## src/rtl/led_glow_sched.sv

```systemverilog
// LED glow scheduler: a breathing-envelope FSM (up, hold, down, hold) feeding one shared
// PWM engine that drives all LEDs together or chases the glow from LED to LED.
module led_glow_sched #(
  parameter int unsigned NUM_LED    = 4,
  parameter int unsigned PWM_BITS   = 8,
  parameter int unsigned STEP_DIV   = 20000,
  parameter int unsigned DUTY_STEP  = 1,
  parameter int unsigned HOLD_TICKS = 64
) (
  input  logic                       clk,
  input  logic                       rst_n,
  input  logic                       en,
  input  logic                       mode,
  output logic [NUM_LED-1:0]         led,
  output logic                       busy,
  output logic [$clog2(NUM_LED)-1:0] cur_idx,
  output logic [PWM_BITS-1:0]        duty,
  output logic                       cycle_done
);

  localparam int unsigned IdxW   = $clog2(NUM_LED);
  localparam int unsigned PrescW = $clog2(STEP_DIV);
  localparam int unsigned HoldW  = $clog2(HOLD_TICKS + 1);

  localparam logic [PWM_BITS-1:0] DutyMax   = {PWM_BITS{1'b1}};
  localparam logic [PWM_BITS-1:0] Step      = PWM_BITS'(DUTY_STEP);
  localparam logic [PWM_BITS:0]   StepWide  = (PWM_BITS + 1)'(DUTY_STEP);
  localparam logic [PrescW-1:0]   PrescLast = PrescW'(STEP_DIV - 1);
  localparam logic [HoldW-1:0]    HoldLast  = HoldW'(HOLD_TICKS - 1);
  localparam logic [IdxW-1:0]     IdxLast   = IdxW'(NUM_LED - 1);

  typedef enum logic [2:0] {StIdle, StUp, StHoldHi, StDown, StHoldLo} state_e;

  state_e              state_q, state_d;
  logic                mode_q, mode_d;
  logic [IdxW-1:0]     cur_idx_q, cur_idx_d;
  logic [PWM_BITS-1:0] duty_q, duty_d;
  logic [PWM_BITS-1:0] duty_act_q, duty_act_d;
  logic [PWM_BITS-1:0] pwm_cnt_q, pwm_cnt_d;
  logic [PrescW-1:0]   presc_q, presc_d;
  logic [HoldW-1:0]    hold_q, hold_d;
  logic [NUM_LED-1:0]  led_q, led_d;
  logic                cycle_done_q, cycle_done_d;

  logic                tick;
  logic                pwm;
  logic                running;
  logic [PWM_BITS:0]   duty_sum;

  always_comb begin
    running = (state_q != StIdle);
    tick    = running && (presc_q == PrescLast);
    pwm     = (pwm_cnt_q < duty_act_q);
    // One bit wider than duty so the ramp-up clamp never sees a wrapped sum
    duty_sum = {1'b0, duty_q} + StepWide;

    presc_d      = '0;
    pwm_cnt_d    = '0;
    duty_act_d   = '0;
    if (running) begin
      presc_d   = tick ? '0 : presc_q + 1'b1;
      pwm_cnt_d = pwm_cnt_q + 1'b1;
      // New duty only takes effect at a period boundary to avoid glitches
      duty_act_d = (pwm_cnt_q == DutyMax) ? duty_q : duty_act_q;
    end

    led_d = '0;
    if (running) begin
      for (int unsigned i = 0; i < NUM_LED; i++) begin
        led_d[i] = pwm & (~mode_q | (cur_idx_q == IdxW'(i)));
      end
    end

    state_d      = state_q;
    mode_d       = mode_q;
    cur_idx_d    = cur_idx_q;
    duty_d       = duty_q;
    hold_d       = hold_q;
    cycle_done_d = 1'b0;

    case (state_q)
      StIdle: begin
        duty_d = '0;
        hold_d = '0;
        if (en) begin
          state_d   = StUp;
          mode_d    = mode;
          cur_idx_d = '0;
        end
      end
      StUp: begin
        if (tick) begin
          if (duty_sum >= {1'b0, DutyMax}) begin
            duty_d  = DutyMax;
            hold_d  = '0;
            state_d = StHoldHi;
          end else begin
            duty_d = duty_sum[PWM_BITS-1:0];
          end
        end
      end
      StHoldHi: begin
        if (tick) begin
          if (hold_q == HoldLast) begin
            hold_d  = '0;
            state_d = StDown;
          end else begin
            hold_d = hold_q + 1'b1;
          end
        end
      end
      StDown: begin
        if (tick) begin
          if (duty_q <= Step) begin
            duty_d  = '0;
            hold_d  = '0;
            state_d = StHoldLo;
          end else begin
            duty_d = duty_q - Step;
          end
        end
      end
      StHoldLo: begin
        if (tick) begin
          if (hold_q == HoldLast) begin
            hold_d       = '0;
            cycle_done_d = 1'b1;
            if (!en) begin
              state_d = StIdle;
            end else begin
              state_d = StUp;
              mode_d  = mode;
              // Chase continues to the next LED; a fresh chase or all-mode starts at LED 0
              if (mode && mode_q) begin
                cur_idx_d = (cur_idx_q == IdxLast) ? '0 : cur_idx_q + 1'b1;
              end else begin
                cur_idx_d = '0;
              end
            end
          end else begin
            hold_d = hold_q + 1'b1;
          end
        end
      end
      default: begin
        state_d = StIdle;
      end
    endcase
  end

  always_ff @(posedge clk or negedge rst_n) begin
    if (!rst_n) begin
      state_q      <= StIdle;
      mode_q       <= 1'b0;
      cur_idx_q    <= '0;
      duty_q       <= '0;
      duty_act_q   <= '0;
      pwm_cnt_q    <= '0;
      presc_q      <= '0;
      hold_q       <= '0;
      led_q        <= '0;
      cycle_done_q <= 1'b0;
    end else begin
      state_q      <= state_d;
      mode_q       <= mode_d;
      cur_idx_q    <= cur_idx_d;
      duty_q       <= duty_d;
      duty_act_q   <= duty_act_d;
      pwm_cnt_q    <= pwm_cnt_d;
      presc_q      <= presc_d;
      hold_q       <= hold_d;
      led_q        <= led_d;
      cycle_done_q <= cycle_done_d;
    end
  end

  assign led        = led_q;
  assign busy       = (state_q != StIdle);
  assign cur_idx    = cur_idx_q;
  assign duty       = duty_q;
  assign cycle_done = cycle_done_q;

endmodule

```

## config.mk

```make
export PLATFORM = asap7
export DESIGN_NAME = led_glow_sched
export DESIGN_NICKNAME = d
export VERILOG_FILES = /design/src/rtl/led_glow_sched.sv
export SDC_FILE = /design/constraint.sdc
export NUM_CORES = 1
export LEC_CHECK = 0
export BUFFER_PORTS_ARGS = -buffer_cell BUFx2_ASAP7_75t_R
export CAP_MARGIN = 20
export CORE_UTILIZATION = 55
export CORNER = BC
export DETAILED_ROUTE_END_ITERATION = 12
export PLACE_DENSITY = 0.78
export SETUP_SLACK_MARGIN = 50.0
export SYNTH_ARGS = -nofsm -noshare
export SYNTH_HDL_FRONTEND = slang
export SYNTH_SLANG_ARGS = --single-unit
```

## constraint.sdc

```tcl
# times in ps, capacitances in fF
create_clock -name clk -period 210 [get_ports clk]
set_input_delay 31.5 -clock clk [delete_from_list [all_inputs] [get_ports clk]]
set_output_delay 31.5 -clock clk [all_outputs]
set_load 1 [all_outputs]
```

## asap7_excerpts/config.mk

```make
# From asap7/config.mk (excerpt)
# The design's config.mk overrides what is set with ?=.
export DONT_USE_CELLS          = *x1p*_ASAP7* *xp*_ASAP7*
export DONT_USE_CELLS          += SDF* ICG*
export IO_PLACER_H             ?= M4
export IO_PLACER_V             ?= M5
export MIN_ROUTING_LAYER       ?= M2
export MIN_CLK_ROUTING_LAYER   ?= M4
export MAX_ROUTING_LAYER       ?= M7
```

## asap7_excerpts/tech.lef

```lef
# From asap7/lef/asap7_tech_1x_201209.lef (excerpt)
LAYER M1
  TYPE ROUTING ;
  DIRECTION VERTICAL ;
  PITCH 0.036 ;
  WIDTH 0.018 ;
END M1
LAYER M2
  TYPE ROUTING ;
  DIRECTION HORIZONTAL ;
  WIDTH 0.018 ;
  PITCH 0.045 0.036 ;
END M2
LAYER M3
  TYPE ROUTING ;
  DIRECTION VERTICAL ;
  PITCH 0.036 ;
  WIDTH 0.018 ;
END M3
LAYER M4
  TYPE ROUTING ;
  DIRECTION HORIZONTAL ;
  PITCH 0.048 ;
  WIDTH 0.024 ;
END M4
LAYER M5
  TYPE ROUTING ;
  DIRECTION VERTICAL ;
  PITCH 0.048 ;
  WIDTH 0.024 ;
END M5
LAYER M6
  TYPE ROUTING ;
  DIRECTION HORIZONTAL ;
  PITCH 0.064 ;
  WIDTH 0.032 ;
END M6
LAYER M7
  TYPE ROUTING ;
  DIRECTION VERTICAL ;
  PITCH 0.064 ;
  WIDTH 0.032 ;
  TYPE ROUTING ;
  DIRECTION VERTICAL ;
END M7
# From asap7/lef/asap7sc7p5t_28_R_1x_220121a.lef (excerpt)
SITE asap7sc7p5t
  CLASS CORE ;
  SIZE 0.054 BY 0.270 ;
END asap7sc7p5t
```

## asap7_excerpts/setRC.tcl

```tcl
# From asap7/setRC.tcl (excerpt)
# Resistance in kohm and capacitance in fF, per um of wire. Final timing uses extracted values instead.
set_layer_rc -layer M2 -resistance 4.62311E-02 -capacitance 1.84542E-01
set_layer_rc -layer M3 -resistance 3.63251E-02 -capacitance 1.53955E-01
set_layer_rc -layer M4 -resistance 2.03083E-02 -capacitance 1.89434E-01
set_layer_rc -layer M5 -resistance 1.93005E-02 -capacitance 1.71593E-01
set_layer_rc -layer M6 -resistance 1.18619E-02 -capacitance 1.76146E-01
set_layer_rc -layer M7 -resistance 1.25311E-02 -capacitance 1.47030E-01
set_wire_rc -signal -resistance 3.23151E-02 -capacitance 1.73323E-01
set_wire_rc -clock -resistance 5.13971E-02 -capacitance 1.44549E-01
```

## asap7_excerpts/cells.lib

```liberty
/* An excerpt, not the whole library; the values are those that the flow read. It holds, for a
   selection of cell families, the type with the most instances after synthesis of the first run. It
   also covers part of the worst setup path after synthesis of the first run. Delay tables are given
   for some arcs of that path, cut to the rows and columns near its slews and loads. Where several
   tables fit an arc's edges, the slowest sets its delay; tables that set no delay on this path are
   left out. All files have the units and conditions of the first. Other cells, attributes and
   tables are omitted. */
/* asap7/lib/NLDM/asap7sc7p5t_AO_RVT_FF_nldm_211120.lib.gz */
library (asap7sc7p5t_AO_RVT_FF_nldm_211120) {
  delay_model : table_lookup;
  capacitive_load_unit (1,ff);
  leakage_power_unit : "1pW";
  time_unit : "1ps";
  voltage_unit : "1V";
  nom_temperature : 0;
  nom_voltage : 0.77;
  operating_conditions (PVT_0P77V_0C) {
    process : 1;
    temperature : 0;
    voltage : 0.77;
  }
  lu_table_template (delay_template_7x7_x1) {
    variable_1 : input_net_transition;
    variable_2 : total_output_net_capacitance;
  }
  cell (AOI221x1_ASAP7_75t_R) {
    area : 0.20412;
    pin (Y) {
      direction : output;
      function : "(!A1 * !B1 * !C) + (!A1 * !B2 * !C) + (!A2 * !B1 * !C) + (!A2 * !B2 * !C)";
      timing () {
        related_pin : "B1";
        timing_sense : negative_unate;
        timing_type : combinational;
        when : "(A1 * !A2 * B2 * !C)";
        cell_rise (delay_template_7x7_x1) {
          index_1 ("5, 10, 20, 40");
          index_2 ("0.72, 1.44, 2.88");
          values ( \
            "9.53619, 12.3311, 17.825", \
            "10.6883, 13.521, 19.0376", \
            "12.5354, 15.7344, 21.3825", \
            "15.1221, 18.9348, 25.5166" \
          );
        }
      }
    }
    pin (A1) {
      direction : input;
      capacitance : 0.975663;
    }
    pin (A2) {
      direction : input;
      capacitance : 0.929709;
    }
    pin (B1) {
      direction : input;
      capacitance : 0.978058;
    }
    pin (B2) {
      direction : input;
      capacitance : 0.937198;
    }
    pin (C) {
      direction : input;
      capacitance : 0.953341;
    }
  }
}
/* asap7/lib/NLDM/asap7sc7p5t_INVBUF_RVT_FF_nldm_220122.lib.gz */
library (asap7sc7p5t_INVBUF_RVT_FF_nldm_211120) {
  lu_table_template (delay_template_7x7_x1) {
    variable_1 : input_net_transition;
    variable_2 : total_output_net_capacitance;
  }
  cell (BUFx6f_ASAP7_75t_R) {
    area : 0.1458;
    pin (Y) {
      direction : output;
      function : "A";
      timing () {
        related_pin : "A";
        timing_sense : positive_unate;
        timing_type : combinational;
        cell_fall (delay_template_7x7_x1) {
          index_1 ("10, 20, 40");
          index_2 ("5.76, 11.52");
          values ( \
            "14.9841, 17.745", \
            "18.0847, 20.795", \
            "22.59, 25.426" \
          );
        }
      }
    }
    pin (A) {
      direction : input;
      capacitance : 1.33316;
    }
  }
  cell (INVx1_ASAP7_75t_R) {
    area : 0.04374;
    leakage_power () {
      value : 32.6162;
    }
    pin (Y) {
      direction : output;
      function : "!A";
    }
    pin (A) {
      direction : input;
      capacitance : 0.683716;
    }
  }
}
/* asap7/lib/NLDM/asap7sc7p5t_OA_RVT_FF_nldm_211120.lib.gz */
library (asap7sc7p5t_OA_RVT_FF_nldm_211120) {
  lu_table_template (delay_template_7x7_x1) {
    variable_1 : input_net_transition;
    variable_2 : total_output_net_capacitance;
  }
  cell (OA21x2_ASAP7_75t_R) {
    area : 0.10206;
    pin (Y) {
      direction : output;
      function : "(A1 * B) + (A2 * B)";
      timing () {
        related_pin : "A1";
        timing_sense : positive_unate;
        timing_type : combinational;
        cell_fall (delay_template_7x7_x1) {
          index_1 ("5, 10, 20, 40");
          index_2 ("5.76, 11.52, 23.04");
          values ( \
            "23.5925, 30.8285, 44.4644", \
            "24.6566, 31.9028, 45.534", \
            "26.8179, 34.0033, 47.6281", \
            "30.5035, 37.8566, 51.5199" \
          );
        }
      }
    }
    pin (A1) {
      direction : input;
      capacitance : 0.618357;
    }
    pin (A2) {
      direction : input;
      capacitance : 0.64849;
    }
    pin (B) {
      direction : input;
      capacitance : 0.636321;
    }
  }
}
/* asap7/lib/NLDM/asap7sc7p5t_SIMPLE_RVT_FF_nldm_211120.lib.gz */
library (asap7sc7p5t_SIMPLE_RVT_FF_nldm_250407) {
  lu_table_template (delay_template_7x7) {
    variable_1 : input_net_transition;
    variable_2 : total_output_net_capacitance;
  }
  cell (AND3x1_ASAP7_75t_R) {
    area : 0.08748;
    cell_leakage_power : 64.4823;
    leakage_power () {
      value : 64.4823;
    }
    pin (Y) {
      direction : output;
      function : "(A * B * C)";
    }
    pin (A) {
      direction : input;
      capacitance : 0.653322;
    }
    pin (B) {
      direction : input;
      capacitance : 0.612447;
    }
    pin (C) {
      direction : input;
      capacitance : 0.645417;
    }
  }
  cell (NAND2x1_ASAP7_75t_R) {
    area : 0.08748;
    cell_leakage_power : 73.0228;
    leakage_power () {
      value : 73.0228;
    }
    pin (Y) {
      direction : output;
      function : "(!A) + (!B)";
    }
    pin (A) {
      direction : input;
      capacitance : 1.07898;
    }
    pin (B) {
      direction : input;
      capacitance : 1.08055;
    }
  }
  cell (OR3x1_ASAP7_75t_R) {
    area : 0.08748;
    cell_leakage_power : 72.8067;
    leakage_power () {
      value : 72.8067;
    }
    pin (Y) {
      direction : output;
      function : "(A) + (B) + (C)";
    }
    pin (A) {
      direction : input;
      capacitance : 0.653695;
    }
    pin (B) {
      direction : input;
      capacitance : 0.613187;
    }
    pin (C) {
      direction : input;
      capacitance : 0.646268;
    }
  }
  cell (OR4x2_ASAP7_75t_R) {
    area : 0.11664;
    pin (Y) {
      direction : output;
      function : "(A) + (B) + (C) + (D)";
      timing () {
        related_pin : "C";
        timing_sense : positive_unate;
        timing_type : combinational;
        cell_fall (delay_template_7x7) {
          index_1 ("5, 10, 20");
          index_2 ("1.44, 2.88, 5.76");
          values ( \
            "31.1404, 34.4198, 39.6615", \
            "32.0426, 35.3186, 40.5636", \
            "33.772, 37.0467, 42.2917" \
          );
        }
      }
    }
    pin (A) {
      direction : input;
      capacitance : 0.656953;
    }
    pin (B) {
      direction : input;
      capacitance : 0.61397;
    }
    pin (C) {
      direction : input;
      capacitance : 0.611683;
    }
    pin (D) {
      direction : input;
      capacitance : 0.629715;
    }
  }
}
/* asap7/lib/NLDM/asap7sc7p5t_SEQ_RVT_FF_nldm_220123.lib */
library (asap7sc7p5t_SEQ_RVT_FF_nldm_220123) {
  lu_table_template (delay_template_7x7) {
    variable_1 : input_net_transition;
    variable_2 : total_output_net_capacitance;
  }
  cell (DFFASRHQNx1_ASAP7_75t_R) {
    area : 0.37908;
    leakage_power () {
      value : 190.671;
    }
    pin (QN) {
      direction : output;
      function : "IQN";
      timing () {
        related_pin : "CLK";
        timing_sense : non_unate;
        timing_type : rising_edge;
        cell_fall (delay_template_7x7) {
          index_1 ("5, 10");
          index_2 ("2.88, 5.76, 11.52");
          values ( \
            "46.7566, 56.3899, 71.9257", \
            "48.2945, 57.9249, 73.4601" \
          );
        }
      }
    }
    pin (CLK) {
      direction : input;
      capacitance : 0.503152;
    }
    pin (D) {
      direction : input;
      capacitance : 0.623429;
    }
    pin (RESETN) {
      direction : input;
      capacitance : 0.802909;
    }
    pin (SETN) {
      direction : input;
      capacitance : 1.16446;
    }
    ff (IQN,IQNN) {
      clear : "!SETN";
      clocked_on : "CLK";
      next_state : "!D";
      preset : "!RESETN";
    }
  }
}
```

# Cells and area after synthesis of the first run, for the excerpt's cell types
# synth_cells_by_type
cell,n,area_um2
DFFASRHQNx1,57,21.608
INVx1,40,1.750
NAND2x1,25,2.187
AND3x1,24,2.100
OR3x1,17,1.487
OA21x2,8,0.816
AOI221x1,2,0.408
BUFx6f,1,0.146
OR4x2,1,0.117
other types (31),169,18.925
all cells,344,49.543

# Cell delays on the worst setup path before layout of the first run
# OpenSTA, ideal clock, no wires.
# synth_launch
kind,flip-flop to flip-flop
launch_clock_arrival_ps,0.0
# synth_path_arcs
cell,pins,edges,input_slew_ps,output_load_fF,arc_delay_ps,out_arrival_ps
DFFASRHQNx1,CLK to QN,rise to fall,0.0,3.76,48.1,48.1
OR5x1,E to Y,fall to fall,31.0,0.69,35.0,83.1
BUFx3,A to Y,fall to fall,11.3,5.00,17.8,100.9
OR4x2,C to Y,fall to fall,11.6,3.88,37.4,138.4
OA21x2,A1 to Y,fall to fall,18.5,6.05,26.9,165.2
BUFx6f,A to Y,fall to fall,19.6,6.38,18.2,183.5
OR4x1,B to Y,fall to fall,9.2,0.98,25.6,209.0
AOI221x1,B1 to Y,fall to rise,11.3,0.62,10.5,219.6
# synth_capture
arrival_time_ps,219.6
required_time_ps,194.3
slack_ps,-25.2

==> results.md, run 1 <==
- Outcome: finished, violations left
- Failing checks: negative setup slack
- Initial core utilization: 57.1%
- FF-to-FF Start: presc_q[4]
- Primary FF master, synth: DFFASRHQNx1
- Synthesis-to-layout area growth: 35.5%
- Setup tns final: -36.8 ps
- Core footprint: 86.8 sq um
- Final Net Count: 524
- Global-route wire length before repair: 1710 microns
- Leakage: 40.1 nW
- Number of remaining DRC errors: 0
- Type of the worst setup path: reg -> reg
- Syn Inst Count: 344
- Vias/cell: 6.94
- First drt pass iteration count: 4
- Critical Path Source Type: flop
- Clock Pin Slew Worst Setup and Hold Paths: 21 ps
- Crit end category: flop
- Antenna-violating nets left: 0
- Seq. cell area: 21.6 sq um
- Die area: 132 sq um
- Worst slew pin tran: 114 ps
- Share of the synthesized area in the top cell type: 43.6%
- Via Count: 4,117
- Multi-input gate area: 25.2 sq um
- Num rows: 34
- CP Launch Point: presc_q[4]
- Hold Worst Slack: 4.19 ps
- CTS sink cnt: 57
- FF+latch count, synth: 57
- Final hold vios: 0
- Most common cell in the netlist: DFFASRHQNx1
- Clk root buf: BUFx2
- Max_slew headroom: 64.5%
- Crit-path max FO: 6
- Synth top cells by count: 57 x DFFASRHQNx1, 40 x INVx1, 25 x NAND2x1, 24 x AND3x1, 21 x AND2x2
- Internal reg-to-reg setup slack: -5 ps
- IO Pins: 20
- Ratio of cells with drive above 1 in the final layout: 43.2%
- CTS tree: done
- Clock Path Buffers: 2
- Area leader, netlist: DFFASRHQNx1
- Layout fillers: 422
- Post-DP HPWL: 669 microns
- Number of port buffers: 19
- Slew Limit Fails: 0
- Ant diodes: 0
- Final worst slack: -4.53 ps
- Final period util: 102%
- TritonCTS Buffers: 9
- Distinct cell type count after synthesis: 40
- Sequential element share of the synthesized area: 43.6%
- Final critical-path required period: 215 ps
- GP Congestion: 0.532
- Capture point of the worst reg-to-reg path: duty[6]
- Synth area leaders: DFFASRHQNx1 44%, NAND2x1 4.4%, AND3x1 4.2%
- Worst Path Arrival: 254 ps
- RSZ-0062 raised after global routing: yes
- Fmax: 4660 MHz
- R2R cell count: 6
- Number of global-route vias before repair: 3,672
- Post-Syn Area per Cell: 0.144 sq um
- Max cap viols: 0
- All-Layer GR Usage: 9.88%
- DRT Wirelength: 1090 microns
- Final Setup Violations: 12
- Largest net degree at the start of global routing: 58
- Total congestion overflow: 0
- Chip height: 11.5 microns
- Cell area power density: 34,000 mW/mm^2
- Ys async rst share: 100%
- Synth Warn #: 1
- Synthesized area: 49.5 sq um
- Initial DRC count: 105
- Clk_skew: 3.96 ps
- Final core utilization: 77.4%
- Worst hold-check path type: in -> async
- Peak VDD IR: 9.22 mV
- Worst-skew pair later-pin latency: 45 ps
- H-tree depth reported by CTS: 3
- Worst path required time: 249 ps
- DIE WIDTH: 11.5 microns
- Routed wire per std cell: 1.83 microns
==> worst max-delay path: stages (launching register included) <==
cell	delay (ps)
DFFASRHQNx1	44
OR5x1	44
OR4x2	39
BUFx3	17
OAI21x1	17
OA211x2	35
AOI22x1	11
==> what timing repair did <==
| action | 4_1_cts | 5_1_grt |
|---|---|---|
| resized for setup | 59 | 12 |
| pin swaps | 34 | 23 |
| hold endpoints to repair | 0 | 8 |
| setup endpoints to repair | 66 | 60 |
| setup buffers | 45 | 16 |
| gates cloned | 2 | 0 |
| hold buffers | 0 | 1 |
==> kinds of logic (layout without fill, tap and decap cells) <==
| logic type | Yosys count | after routing | synth area share (%) |
|---|---|---|---|
| and+or+nand+nor | 140 | 140 | 26.2 |
| AOI/OAI and AO/OA | 83 | 84 | 22.0 |
| other | 1 | 57 | 0.0883 |
| DFF | 57 | 57 | 43.6 |
| xor gates and xnor gates | 5 | 5 | 1.62 |
| buffers and inverters | 58 | 182 | 6.50 |
==> registers in the layout (all words and copies together) (netlist names) <==
register and count:
mode_q 1, duty_act_q 8, state_q 3, hold_q 7, cur_idx 2, cycle_done 1
presc_q 15, duty 8, pwm_cnt_q 8, led 4
==> power breakdown <==
group / total (mW) / switching, mW / internal (mW)
logic: 1.45 / 0.686 / 0.763
registers: 0.525 / 0.0725 / 0.453
clock network: 0.309 / 0.147 / 0.162
total: 2.28 / 0.906 / 1.38
==> how the worst max path moves through the flow <==
stage | end | slack [ps] | cells after the start
final | duty[6] | -5 | 6
after global routing | hold_q[2] | -8 | 6
after CTS | hold_q[1] | -1 | 6
after detailed placement | duty[7] | -1 | 5
after global placement | duty[7] | 2 | 5
after floorplan | duty[7] | -18 | 7
==> per-layer routing <==
metal	wire, microns	global-route usage (%)	vias up
M7	0	0	-
M5	20	2.36	0
M4	129	2.77	19
M3	584	21.1	313
M2	350	21.9	2256
M6	0	0	0
M1	-	-	1529
==> through the flow <==
step / cell area [sq um] / instances / total power, mW / worst slack (ps)
2_1_floorplan: 52.3 / 400 / 1.39 / -17.6
3_3_place_gp: 57.9 / 513 / 1.59 / 1.57
3_5_place_dp: 57.9 / 513 / 1.60 / -1.19
4_1_cts: 65.1 / 576 / 2.17 / -1.12
5_1_grt: 67.1 / 593 / 2.35 / -7.69
6_report: 67.1 / 593 / 2.28 / -4.53
==> layout make-up <==
cell class / count / share of cell area, %
Clock buffer: 15 / 2.26
Timing Repair Buffer: 126 / 18.0
Tap cell: 68 / 2.95
Clock inverter: 1 / 0.109
Tie cell: 57 / 3.71
Multi-Input combinational cell: 229 / 37.6
Inverter: 40 / 3.24
Sequential cell: 57 / 32.2
==> placed cells by master (no fill, tap or decap), types with 4 or more instances in the layout <==
| master | count |
|---|---|
| OAI21x1 | 12 |
| OR2x2 | 15 |
| BUFx3 | 95 |
| AND2x2 | 20 |
| OR4x1 | 10 |
| AND4x1 | 7 |
| BUFx6f | 18 |
| INVx3 | 4 |
| AND3x1 | 23 |
| AOI22x1 | 8 |
| BUFx2 | 24 |
| INVx2 | 6 |
| INVx1 | 26 |
| OA21x2 | 9 |
| NOR2x1 | 7 |
| OR5x1 | 7 |
| DFFASRHQNx1 | 57 |
| NAND2x1 | 22 |
| OR3x1 | 16 |
| TIEHIx1 | 57 |
| AO21x1 | 12 |
| AO32x1 | 9 |
| OAI22x1 | 13 |
No activity file was read; power rests on OpenSTA's default activity.
==> inputs of run 2 (changes only) <==
--- a/config.mk
+++ b/config.mk
@@ -5,12 +5,15 @@
 export SDC_FILE = /design/constraint.sdc
 export NUM_CORES = 1
 export LEC_CHECK = 0
+export ABC_AREA = 0
 export BUFFER_PORTS_ARGS = -buffer_cell BUFx2_ASAP7_75t_R
 export CAP_MARGIN = 20
-export CORE_UTILIZATION = 55
+export CORE_UTILIZATION = 57
 export CORNER = BC
+export CTS_BUF_LIST = BUFx4_ASAP7_75t_R BUFx8_ASAP7_75t_R
+export CTS_CLUSTER_DIAMETER = 25
 export DETAILED_ROUTE_END_ITERATION = 12
-export PLACE_DENSITY = 0.78
+export PLACE_DENSITY = 0.8
 export SETUP_SLACK_MARGIN = 50.0
 export SYNTH_ARGS = -nofsm -noshare
 export SYNTH_HDL_FRONTEND = slang
==> run 2 against run 1 <==
Against the previous run:
- the run still ends with negative setup slack unresolved
- register-to-register slack about the same
- sequential cell count unchanged
- utilization up 1.6 points
- final cell count down 0.34%
- worst hold slack worse by 0.97 ps
- largest power group unchanged
==> results.md, run 2 (synthesis gave the netlist of run 1 again) <==
- R2R cell count: 5 (-1)
- Final Net Count: 523 (-0.19%)
- Synthesis-to-layout area growth: 35.8%
- Worst slew pin tran: 71.9 ps (-41.8 ps)
- Final Instance Area: 67.3 sq um (+0.26%)
- CTS tree: done
- Largest register FFs: 15 (unchanged)
- Final std cells w/o fill: 591 (-0.34%)
- Placed Cells: 512 (-0.19%)
- Cell area power density: 34,300 mW/mm^2 (+0.90%)
- Clk root buf: BUFx4
- Top delay family on crit path: simple AND/OR/NAND/NOR gates
- Max_slew headroom: 77.5% (+13 points)
- First drt pass iteration count: 4 (unchanged)
- Max cap viols: 0 (unchanged)
- Buffers plus inverters on the worst setup path: 0 (-1)
- Failing checks: negative setup slack
- GP Congestion: 0.549 (+3.2%)
- DRT Wirelength: 1110 microns (+2.3%)
- Worst-skew pair later-pin latency: 45 ps (about the same)
- Chip height: 11.3 microns (-1.5%)
- Ant diodes: 0 (unchanged)
- Die area: 128 sq um (-2.9%)
- Vias/cell: 7.00 (+0.80%)
- Worst hold-check path type: in -> async
- Leakage: 40.2 nW (+0.41%)
- M3 Use GR: 23.2% (+2.1 points)
- DIE WIDTH: 11.3 microns (-1.5%)
- Clock Path Buffers: 2 (unchanged)
- Fmax: 4690 MHz (+0.70%)
- Type of the worst setup path: reg -> reg
- Antenna-violating nets left: 0 (unchanged)
- Slew Limit Fails: 0 (unchanged)
- Worst path required time: 241 ps (-8 ps)
- Core footprint: 85.3 sq um (-1.7%)
- Initial core utilization: 58.1% (+1.0 points)
- Final period util: 101% (-0.71 points)
- Ratio of cells with drive above 1 in the final layout: 43.6% (+0.36 points)
- Clk_skew: 2.92 ps (-1.03 ps)
- Dpl ws: -12.1 ps (-10.9 ps)
- Biggest register: presc_q
- Final Setup Violations: 4 (-8)
- Initial DRC count: 111 (+5.7%)
- GRT Max-Usage Layer: M2
- Pint: 1.39 mW (+1.1%)
- Cell breakdown of the critical path: OR5x2 -> OR5x1 -> OR4x1 -> XOR2x2 -> AND2x2
- CP Launch Point: presc_q[1]
- M4 usage: 2.35% (-0.42 points)
- Total congestion overflow: 0 (unchanged)
- Crit-path max FO: 4 (-2)
- M2 Use GR: 23.2% (+1.3 points)
- Setup tns final: -6.17 ps (+30.7 ps)
- Final hold vios: 0 (unchanged)
- Layout fillers: 362 (-14%)
- CTS sink cnt: 57 (unchanged)
- Placement Cell Area: 57.9 sq um (about the same)
- Clock share of power: 13.4% (about the same)
- Outcome: finished, violations left
- Num rows: 34 (unchanged)
- Number of global-route vias before repair: 3,704 (+0.87%)
- Global-route wire length before repair: 1720 microns (+0.88%)
- Crit end category: flop
- Number of remaining DRC errors: 0 (unchanged)
- Clock Pin Slew Worst Setup and Hold Paths: 14 ps (-7 ps)
- Commonest non-fill, non-tap cell in the layout: BUFx3
- H-tree depth reported by CTS: 3 (unchanged)
- Routed wire per std cell: 1.88 microns (+2.7%)
- Sequential share of power: 22.8% (-0.2 points)
- Final worst slack: -3.04 ps (+1.49 ps)
- TritonCTS Buffers: 9 (unchanged)
- FF-to-FF Start: presc_q[1]
- WP depth: 5 (-1)
- P_sw: 917 uW (+1.3%)
- Post-DP HPWL: 685 microns (+2.3%)
- All-Layer GR Usage: 10.6% (+0.70 points)
- Largest net degree at the start of global routing: 41 (-29%)
- RSZ-0062 raised after global routing: yes
- Crit-path max cell delay: 45 ps (about the same)
- Worst Path Arrival: 244 ps (-9 ps)
- Commonest cells after routing, fill and taps aside: 88 x BUFx3, 57 x DFFASRHQNx1, 57 x TIEHIx1
- Switch share: 39.7% (+0.044 points)
- Final critical-path required period: 213 ps (-1.49 ps)
- Critical-path top delay cell: OR5x2
- Peak VDD IR: 9.52 mV (+3.3%)
- Critical Path Source Type: flop
- IO Pins: 20 (unchanged)
- Number of port buffers: 19 (unchanged)
- Via Count: 4,136 (+0.46%)
- Combinational power share: 63.7% (+0.2 points)
## run 2: cell types whose count changed in the layout (fill, tap and decap cells not counted), moves of 2 or more
cell / before / now
BUFx2: 24 / 12
BUFx3: 95 / 88
BUFx4: 0 / 10
BUFx12: 2 / 0
INVx3: 4 / 6
BUFx6f: 18 / 24
## run 2: per-layer routing
layer / wire (microns) / vias up
M1: - / 1526
M4: 119 / 24
M2: 352 / 2288
M5: 16 / 0
M7: 0 / -
M3: 621 / 298
M6: 0 / 0
## run 2: area by class of cell
class                   count  area, sq um  area share (%)
clock inverters             3        0.190           0.282
repair buffers            125         12.2            18.1
multi-input cells         229         25.3            37.6
tie cells                  57         2.49            3.70
flip-flops and latches     57         21.6            32.1
well taps                  68         1.98            2.95
clock buffers              12         1.37            2.04
inverters                  40         2.17            3.23
## run 2: timing repair
item	CTS	global route
setup buffers	40	19
hold buffers	1	0
setup endpoints to repair	66	59
hold endpoints to repair	17	0
cloned	3	1
resized for setup	59	21
pin swaps	23	20
## run 2: stage by stage
step                      hold slack [ps]  utilization (%)  power [mW]
after floorplan                      14.6                -        1.39
after global placement               37.4             67.9        1.60
after detailed placement             37.7             67.9        1.62
after CTS                            3.76             76.1        2.20
after global routing                 2.46             78.9        2.37
final                                3.22             78.9        2.31
## run 2: final timing paths
kind                                      end  slack, ps
worst max-delay path              presc_q[14]         -3
min in group clk                       mode_q         16
max in group asynchronous       duty_act_q[7]        147
worst max register to register    presc_q[14]         -3
worst min register to register      hold_q[6]         38
worst min-delay path               presc_q[8]          3
## run 2: worst reg2reg max path, stage by stage (launching register included)
cell and delay, ps:
DFFASRHQNx1 43, OR5x2 45, OR5x1 39, OR4x1 32
XOR2x2 26, AND2x2 14
## run 2: power groups by stage
| stage | clock network [mW] | logic, mW | registers (mW) |
|---|---|---|---|
| after global routing | 0.322 | 1.52 | 0.531 |
| after global placement | 0 | 1.05 | 0.544 |
| after CTS | 0.308 | 1.37 | 0.524 |
| final | 0.311 | 1.47 | 0.527 |
| after floorplan | 0 | 0.830 | 0.555 |
| after detailed placement | 0 | 1.07 | 0.545 |
==> inputs of run 3 (changes only) <==
==> constraint.sdc (replaced) <==
# times in ps, capacitances in fF
create_clock -name clk -period 210 [get_ports clk]
set_input_delay 10.5 -clock clk [delete_from_list [all_inputs] [get_ports clk]]
set_output_delay 10.5 -clock clk [all_outputs]
set_load 1 [all_outputs]
==> run 3 against run 2 <==
Against the previous run:
- the run now ends clean
- maximum frequency increased by 2.7%
- combinational power shrank 14%
- count of clock-buffer cells in the layout fell by 1
- register-to-register slack improved by 6 ps
- clock skew increased by 0.30 ps
- worst hold slack better by 1.7 ps
- final area fell by 3.8%
- largest cell class unchanged
- highest routed layer unchanged
==> results.md, run 3 (synthesis gave the netlist of run 1 again) <==
- Outcome: finished, final reports clean
- Total congestion overflow: 0 (unchanged)
- All-Layer GR Usage: 9.57% (-1.0 points)
- Final period util: 98.8% (-2.7 points)
- Crit-path max FO: 3 (-1)
- Placement Cell Area: 58.0 sq um (+0.30%)
- Worst path required time: 244 ps (+2 ps)
- Leakage: 37.8 nW (-5.9%)
- Worst Hold Path Cells: 4
- RSZ-0062 raised after global routing: yes
- Worst Path Arrival: 241 ps (-3 ps)
- Vias/cell: 6.88 (-1.6%)
- Final critical-path required period: 207 ps (-5.61 ps)
- Worst hold-check path type: in -> reg
- Chip height: 11.3 microns (unchanged)
- Final Net Count: 505 (-3.4%)
- TritonCTS Buffers: 9 (unchanged)
- Synthesis-to-layout area growth: 30.7%
- Final Instance Area: 64.7 sq um (-3.8%)
- Largest register FFs: 15 (unchanged)
- Number of port buffers: 19 (unchanged)
- FF-to-FF Start: presc_q[4]
- Biggest register: presc_q
- Max_slew headroom: 65.4% (-12 points)
- Die area: 128 sq um (unchanged)
- WP depth: 7 (+2)
- Initial core utilization: 58.1% (unchanged)
- Clock Pin Slew Worst Setup and Hold Paths: 15 ps (about the same)
- Via Count: 3,944 (-4.6%)
- Ant diodes: 0 (unchanged)
- First drt pass iteration count: 4 (unchanged)
- Fmax: 4820 MHz (+2.7%)
- Worst-skew pair later-pin latency: 45 ps (about the same)
- Routed wire per std cell: 1.71 microns (-9.0%)
- Layout fillers: 389 (+7.5%)
- Commonest cells after routing, fill and taps aside: 65 x BUFx3, 57 x DFFASRHQNx1, 57 x TIEHIx1
- Min-delay src: en
- Critical Path Source Type: flop
- Clk root buf: BUFx4
- DIE WIDTH: 11.3 microns (unchanged)
- Post-DP HPWL: 656 microns (-4.1%)
- Type of the worst setup path: reg -> reg
- Max cap viols: 0 (unchanged)
- DRT Wirelength: 979 microns (-12%)
- IO Pins: 20 (unchanged)
- R2R cell count: 7 (+2)
- Peak VDD IR: 8.01 mV (-16%)
- Clock Path Buffers: 2 (unchanged)
- Initial DRC count: 113 (+1.8%)
- Slew Limit Fails: 0 (unchanged)
- Top delay family on crit path: simple AND/OR/NAND/NOR gates
- Setup tns final: 0 ps (+6.17 ps)
- Largest net degree at the start of global routing: 32 (-22%)
- Num rows: 34 (unchanged)
- Final hold vios: 0 (unchanged)
- Core footprint: 85.3 sq um (unchanged)
- Number of remaining DRC errors: 0 (unchanged)
- GP Congestion: 0.555 (+1.2%)
- Critical-path top delay cell: DFFASRHQNx1
- CTS sink cnt: 57 (unchanged)
- Commonest non-fill, non-tap cell in the layout: BUFx3
- Crit-path max cell delay: 44 ps (about the same)
- Global-route wire length before repair: 1580 microns (-8.0%)
- H-tree depth reported by CTS: 3 (unchanged)
- Final Setup Violations: 0 (-4)
- Crit end category: flop
- Clk_skew: 3.23 ps (+0.302 ps)
- Cell breakdown of the critical path: OR5x1 -> BUFx3 -> BUFx6f -> OR4x1 -> OR3x1 -> NAND2x1 -> AND3x1
- CTS tree: done
- Worst slew pin tran: 111 ps (+38.8 ps)
- Ratio of cells with drive above 1 in the final layout: 39.4% (-4.2 points)
- Buffers plus inverters on the worst setup path: 2 (+2)
- Cell area power density: 32,000 mW/mm^2 (-6.6%)
- Number of global-route vias before repair: 3,516 (-5.1%)
- CP Launch Point: presc_q[4]
- Antenna-violating nets left: 0 (unchanged)
[run 3: cell types whose count changed in the layout (fill, tap and decap cells not counted), sizes merged]
cell / before / now
BUF: 137 / 118
INV: 43 / 44
[run 3: final cells by class]
type / instances / area (sq um) / share of cell area (%)
clock inverters: 4 / 0.248 / 0.383
tie cells: 57 / 2.49 / 3.85
inverters: 40 / 1.88 / 2.90
flip-flops and latches: 57 / 21.6 / 33.4
well taps: 68 / 1.98 / 3.06
clock buffers: 11 / 1.12 / 1.73
multi-input cells: 229 / 25.3 / 39.0
repair buffers: 107 / 10.1 / 15.7
[run 3: tightest hold or removal path: cells and delay by family]
kind / cells / cell delay, ps
AOI/OAI and AO/OA: 1 / 14
buffers and inverters: 1 / 13
and+or+nand+nor: 2 / 24
[run 3: report_power, final]
group	leakage [nW]	internal, mW	switching [mW]
Combinational	30.7	0.645	0.612
Sequential	6.13	0.455	0.0819
Clock	0.984	0.131	0.150
[run 3: repair_timing]
action,in CTS,in global routing
cloned,2,1
pin swaps,25,20
resized for setup,16,22
endpoints found under the hold margin,32,2
hold buffers,4,1
setup endpoints to repair,58,58
setup buffers,19,17
[run 3: per-stage QoR]
step / worst slack, ps / util, % / power (mW) / std cells / hold slack [ps]
finish: 2.57 / 75.9 / 2.07 / 573 / 4.88
global route: -1.83 / 75.9 / 2.14 / 573 / 4.64
CTS: 1.59 / 72.9 / 1.96 / 554 / 0.277
detailed placement: -6.86 / 68.1 / 1.61 / 514 / 32.8
global placement: -3.94 / 68.1 / 1.60 / 514 / 31.6
floorplan: -17.6 / - / 1.39 / 400 / -6.40
[run 3: final timing paths]
kind / endpoint / slack, ps
max in group asynchronous: duty[7] / 152
min reg2reg: hold_q[6] / 38
min in group asynchronous: pwm_cnt_q[6] / 11
max: presc_q[10] / 3
min: cur_idx[1] / 5
max reg2reg: presc_q[10] / 3
[run 3: metal layers]
metal,up-vias,track usage [%],wire [microns]
M5,0,2.60,14
M7,-,0,0
M4,16,2.25,107
M6,0,0,0
M1,1490,-,-
M2,2167,21.1,338
M3,271,20.6,518
